[config.mk]
export PLATFORM = ihp-sg13g2
export DESIGN_NAME = mmio_bus_ctrl
export DESIGN_NICKNAME = d
export VERILOG_FILES = /design/src/rtl/mmio_bus_ctrl_pkg.sv /design/src/rtl/mmio_bus_ctrl_sync2.sv /design/src/rtl/mmio_bus_ctrl.sv
export SDC_FILE = /design/constraint.sdc
export NUM_CORES = 1
export LEC_CHECK = 0
export BUFFER_PORTS_ARGS = -buffer_cell sg13g2_buf_2
export CORE_ASPECT_RATIO = 0.7
export CORE_MARGIN = 25
export CORE_UTILIZATION = 35
export CTS_CLUSTER_DIAMETER = 60
export DETAILED_ROUTE_END_ITERATION = 7
export GPL_TIMING_DRIVEN = 0
export PLACE_DENSITY = 0.63
export SYNTH_ARGS = -nofsm -noshare
export SYNTH_HDL_FRONTEND = slang
export SYNTH_HIERARCHICAL = 1
export SYNTH_SLANG_ARGS = --single-unit
[constraint.sdc]
create_clock -name clk -period 3.3 [get_ports clk]
set_clock_uncertainty 0.05 [all_clocks]
set_input_delay 0.66 -clock clk [delete_from_list [all_inputs] [get_ports clk]]
set_output_delay 0.66 -clock clk [all_outputs]
set_load 0.005 [all_outputs]
[src/rtl/mmio_bus_ctrl_pkg.sv]
// Shared encodings for the MMIO bus controller: CPU command codes,
// controller FSM states and the I/O window bases.
package mmio_bus_ctrl_pkg;

    typedef enum logic [1:0] {
        M_NONE    = 2'b00,
        M_READ    = 2'b01,
        M_WRITE   = 2'b10,
        M_ILLEGAL = 2'b11
    } mem_cmd_e;

    typedef enum logic [1:0] {
        IDLE     = 2'd0,
        RAM_WAIT = 2'd1,
        DONE     = 2'd2
    } state_e;

    localparam logic [7:0] IN_BASE  = 8'h00;
    localparam logic [7:0] OUT_BASE = 8'h80;

    // True when off falls inside [base, base+n); wraps safely in 8 bits.
    function automatic logic in_window(logic [7:0] off, logic [7:0] base, int unsigned n);
        logic [7:0] rel;
        rel = off - base;
        return rel < 8'(n);
    endfunction

endpackage

[src/rtl/mmio_bus_ctrl_sync2.sv]
// Two-flop synchronizer for one asynchronous input port word.
module mmio_sync2 #(
    parameter int DATA_W = 16
) (
    input  logic              clk,
    input  logic              reset,
    input  logic [DATA_W-1:0] d_i,
    output logic [DATA_W-1:0] q_o
);

    logic [DATA_W-1:0] meta_q;
    logic [DATA_W-1:0] sync_q;

    always_ff @(posedge clk) begin
        if (reset) begin
            meta_q <= '0;
            sync_q <= '0;
        end else begin
            meta_q <= d_i;
            sync_q <= meta_q;
        end
    end

    assign q_o = sync_q;

endmodule

[src/rtl/mmio_bus_ctrl.sv]
// CPU-side MMIO controller: routes accesses to a pipelined RAM or to
// synchronized input / registered output ports, flagging bad accesses.
module mmio_bus_ctrl
    import mmio_bus_ctrl_pkg::*;
#(
    parameter int DATA_W  = 16,
    parameter int ADDR_W  = 9,
    parameter int N_IN    = 2,
    parameter int N_OUT   = 2,
    parameter int RAM_LAT = 1
) (
    input  logic                    clk,
    input  logic                    reset,
    input  logic [1:0]              mem_cmd,
    input  logic [ADDR_W-1:0]       mem_addr,
    input  logic [DATA_W-1:0]       wdata,
    output logic [DATA_W-1:0]       rdata,
    output logic                    mem_ready,
    output logic [ADDR_W-2:0]       ram_addr,
    output logic                    ram_write,
    output logic [DATA_W-1:0]       ram_din,
    input  logic [DATA_W-1:0]       ram_dout,
    input  logic [N_IN*DATA_W-1:0]  in_port,
    output logic [N_OUT*DATA_W-1:0] out_port,
    output logic                    bus_err,
    input  logic                    err_clr
);

    localparam int RA_W  = ADDR_W - 1;
    localparam int CNT_W = 2;

    state_e                       state_q, state_d;
    logic [CNT_W-1:0]             cnt_q, cnt_d;
    logic [RA_W-1:0]              addr_q, addr_d;
    logic [DATA_W-1:0]            rdata_q, rdata_d;
    logic [N_OUT-1:0][DATA_W-1:0] out_q, out_d;
    logic                         bus_err_q, bus_err_d;

    logic [N_IN-1:0][DATA_W-1:0]  in_sync;
    mem_cmd_e                     cmd;
    logic [7:0]                   io_off;
    logic                         is_io, hit_in, hit_out;
    logic [DATA_W-1:0]            in_val, out_val;
    logic                         err_evt, ram_wr_en;

    for (genvar g = 0; g < N_IN; g++) begin : g_sync
        mmio_sync2 #(.DATA_W(DATA_W)) u_sync (
            .clk   (clk),
            .reset (reset),
            .d_i   (in_port[g*DATA_W +: DATA_W]),
            .q_o   (in_sync[g])
        );
    end

    assign cmd     = mem_cmd_e'(mem_cmd);
    assign io_off  = mem_addr[7:0];
    assign is_io   = mem_addr[ADDR_W-1];
    assign hit_in  = is_io && in_window(io_off, IN_BASE, N_IN);
    assign hit_out = is_io && in_window(io_off, OUT_BASE, N_OUT);

    always_comb begin
        in_val  = '0;
        out_val = '0;
        for (int i = 0; i < N_IN; i++)
            if (io_off - IN_BASE == 8'(i)) in_val = in_sync[i];
        for (int i = 0; i < N_OUT; i++)
            if (io_off - OUT_BASE == 8'(i)) out_val = out_q[i];
    end

    always_comb begin
        state_d   = state_q;
        cnt_d     = cnt_q;
        addr_d    = addr_q;
        rdata_d   = rdata_q;
        out_d     = out_q;
        err_evt   = 1'b0;
        ram_wr_en = 1'b0;
        case (state_q)
            IDLE: begin
                if (cmd != M_NONE) begin
                    addr_d  = mem_addr[RA_W-1:0];
                    state_d = DONE;
                    case (cmd)
                        M_READ: begin
                            if (!is_io) begin
                                state_d = RAM_WAIT;
                                cnt_d   = '0;
                            end else if (hit_in) begin
                                rdata_d = in_val;
                            end else if (hit_out) begin
                                rdata_d = out_val;
                            end else begin
                                rdata_d = '0;
                                err_evt = 1'b1;
                            end
                        end
                        M_WRITE: begin
                            if (!is_io) begin
                                ram_wr_en = 1'b1;
                            end else if (hit_out) begin
                                for (int i = 0; i < N_OUT; i++)
                                    if (io_off - OUT_BASE == 8'(i)) out_d[i] = wdata;
                            end else begin
                                err_evt = 1'b1;
                            end
                        end
                        default: begin
                            rdata_d = '0;
                            err_evt = 1'b1;
                        end
                    endcase
                end
            end
            RAM_WAIT: begin
                // RAM has had RAM_LAT edges since the address was presented.
                if (cnt_q == CNT_W'(RAM_LAT - 1)) begin
                    rdata_d = ram_dout;
                    state_d = DONE;
                end else begin
                    cnt_d = cnt_q + 1'b1;
                end
            end
            DONE:    state_d = IDLE;
            default: state_d = IDLE;
        endcase
        // A fresh error wins over a simultaneous clear.
        bus_err_d = (bus_err_q & ~err_clr) | err_evt;
    end

    always_ff @(posedge clk) begin
        if (reset) begin
            state_q   <= IDLE;
            cnt_q     <= '0;
            addr_q    <= '0;
            rdata_q   <= '0;
            out_q     <= '0;
            bus_err_q <= 1'b0;
        end else begin
            state_q   <= state_d;
            cnt_q     <= cnt_d;
            addr_q    <= addr_d;
            rdata_q   <= rdata_d;
            out_q     <= out_d;
            bus_err_q <= bus_err_d;
        end
    end

    // Hold the accepted address while the RAM pipeline drains.
    assign ram_addr  = (state_q == IDLE) ? mem_addr[RA_W-1:0] : addr_q;
    assign ram_din   = wdata;
    assign ram_write = ram_wr_en & ~reset;
    assign rdata     = rdata_q;
    assign mem_ready = (state_q == DONE);
    assign out_port  = out_q;
    assign bus_err   = bus_err_q;

endmodule

==> out/metrics.cfg <==
[route]
wl_metal4_um = 111
metal3RoutedLength_um = 12500
wl_metal2_um = 12600
wl_um = 25200
vias_per_cell = 4.93
drc_errors = 0
ant_nets = 0
drt_iter0_markers = 150
top_layer = Metal4
wl_per_cell_um = 29.0
drt_first_pass_iters = 4
vias = 4293

[setup_path]
crit_chain = buf_1, buf_1, buf_1, buf_1, mux2_1, buf_2
max_stage_delay_ps = 290
rr_startpoint = state_q[1]$_SDFFE_PP0P_
worstPathArrival_ps = 1710
crit_path_end_kind = output pin
crit_type = in2out
r2r_end = rdata[8]$_SDFFE_PP0P_
cp-start-kind = input port
cp_slowest_cell = buf_1
crit_fanout = 8
ff2ff_path_depth = 7
crit_required_ps = 2590
crit_top_cell = buf_1
reg2reg_slack_ps = 1470

[clock_tree]
cts_inserted_buffers = 49
cts_root_buffer = buf_8
cts_tree = done
cts_resized = 0
path_clk_slew_ps = 20
numClockSinks = 125
cts_max_level = 5
postCtsHoldBufs = 0
clk_latency_ps = 360
post-cts-setup-buffer-count = 0
cts_buffer_depth = 3

[timing]
rsz0062_at_grt = false
min_period_over_period = 0.733
layout_setup_ws_ps = 879
relSlewSlack = 0.824
worst_pin_slew_ps = 442
whs_ps = 213
timing.fmax_ghz = 0.413
drv_fanout = 1
tns_ps = 0
finalHoldViolCount = 0
period_needed_ps = 2420
slew_viol_final = 0
setup_viol = 0

[final_layout]
final_cell_mix = buf_2, dfrbpq_1, tiehi
area_delta_synth_final_pct = 37.6
design_area_um2 = 14500
fill_cells = 1756
fin_cells = 870
final_nets = 947
final_common_cell = buf_2
n_antenna_cell = 0
final_core_util = 0.489
drive_above_1_share = 0.339

[global_route]
grt_max_degree = 17
grt_antenna_before_repair = 0
overflow = 0
grt_pass1_wl_um = 36600
grt_pass1_vias = 4763
grt_usage = 0.0667

[placement]
place_inst = 818
place_congestion = 0.553
hpwl_um = 20600
portBuffers = 150
dp_slack_ps = 845
placed_area_um2 = 13000

[power_and_ir_drop]
ir_worst_vdd_v = 0.00701
finalPower_mw = 4.40
p_leak_nw = 1050
p_per_area_nw_per_um2 = 303

[synth]
yosys-top-cells-area = dfrbpq_1, nor2b_2, mux2_1, nand2_1, a21oi_1
netlist_instances = 518
synth-seq-cells = 125
syn_avg_cell_area_um2 = 20.4
yosys.area_share.simple = 0.165
synth_mux_area_frac = 0.0707
synth_comb_area_leader = simple AND/OR/NAND/NOR gates
synth_cell_types = 30
yosysTopAreaCell = dfrbpq_1
synth_xor_area_frac = 0
syn_area_um2 = 10500
synth_top_cell_area_share = 0.581
synth_warnings = 5
synth_compound_area_frac = 0.101
ys_seq_area_frac = 0.581

[floorplanning]
io_pins = 153
fp.coreArea_um2 = 29700
die_y_um = 195
std_cell_rows = 38
start_util = 0.355
taps = 0
dieWidth_um = 258
die_area_um2 = 50300

[worst_hold_path]
whs_endpoint = g_sync[1].u_sync/q_o[15]$_SDFF_PP0_
hold_depth = 1
hp-class = reg2reg
hp-start = g_sync[1].u_sync/meta_q[15]$_SDFF_PP0_

[outcome]
violations = fanout limit
run_status = complete, but fails checks

[job]
maxCapViolCount = 0

[worst max path at each step]
stage / startpoint / endpoint / depth (start not counted)
2_1_floorplan: mem_addr[0] / ram_addr[0] / 3
4_1_cts: mem_addr[0] / ram_addr[0] / 6
3_5_place_dp: mem_addr[0] / ram_addr[0] / 6
3_3_place_gp: mem_addr[0] / ram_addr[0] / 4
6_report: mem_addr[0] / ram_addr[0] / 6
5_1_grt: mem_addr[0] / ram_addr[0] / 6
[synthesized netlist by cell type]
cell      count
a22oi_1      17
inv_1        20
or2_2         1
o21ai_1       6
nand2_1      81
tiehi         3
buf_8         1
or4_1         1
buf_4         6
and4_1        1
buf_1        32
or2_1         2
nand3_1       4
nor4_2        1
nor3_2        1
buf_16        8
nor2b_2      62
and3_1        2
a221oi_1     16
mux2_2        1
a21oi_1      49
nor2_1        3
nor3_1        5
and2_1        1
a21oi_2      10
nor2b_1       9
buf_2         5
mux2_1       40
nand2b_1      5
dfrbpq_1    125
[routing by layer]
layer,GRT usage,vias to the layer above
Metal5,0,-
Metal4,0,0
Metal3,0.122,30
Metal2,0.146,1851
Metal1,-,2412
[critical path: cells and delay by family]
| family | cells | cell delay [ps] |
|---|---|---|
| buffers and inverters | 5 | 860 |
| muxes | 1 | 180 |
[flip-flops by register name, indices dropped and copies added, names as in the netlist]
name                  cells
g_sync.u_sync/meta_q     32
cnt_q                     2
addr_q                    8
state_q                   2
g_sync.u_sync/q_o        32
rdata                    16
out_port                 32
bus_err                   1
[cell families after synthesis]
logic type,count (synthesis)
AO/OA/AOI/OAI,98
buffers and inverters,72
multiplexers,41
other,3
AND/OR/NAND/NOR,179
flip-flops,125
[final cells by class]
cell class / count / area, um2 / share of cell area
Buffer: 52 / 751 / 0.0517
Clock buffer: 49 / 1500 / 0.104
Clock inverter: 3 / 16.3 / 0.00112
Inverter: 20 / 109 / 0.00750
Multi-Input combinational cell: 318 / 3540 / 0.244
Sequential cell: 125 / 6120 / 0.422
Tie cell: 125 / 907 / 0.0625
Timing Repair Buffer: 178 / 1560 / 0.108
[report_power, final]
group | internal (mW) | total (mW) | switching [mW]
clock network | 1.44 | 2.01 | 0.574
registers | 2.12 | 2.13 | 0.0139
logic | 0.136 | 0.257 | 0.121
total | 3.69 | 4.40 | 0.709
Note: power is estimated with default switching activity, not from simulation.
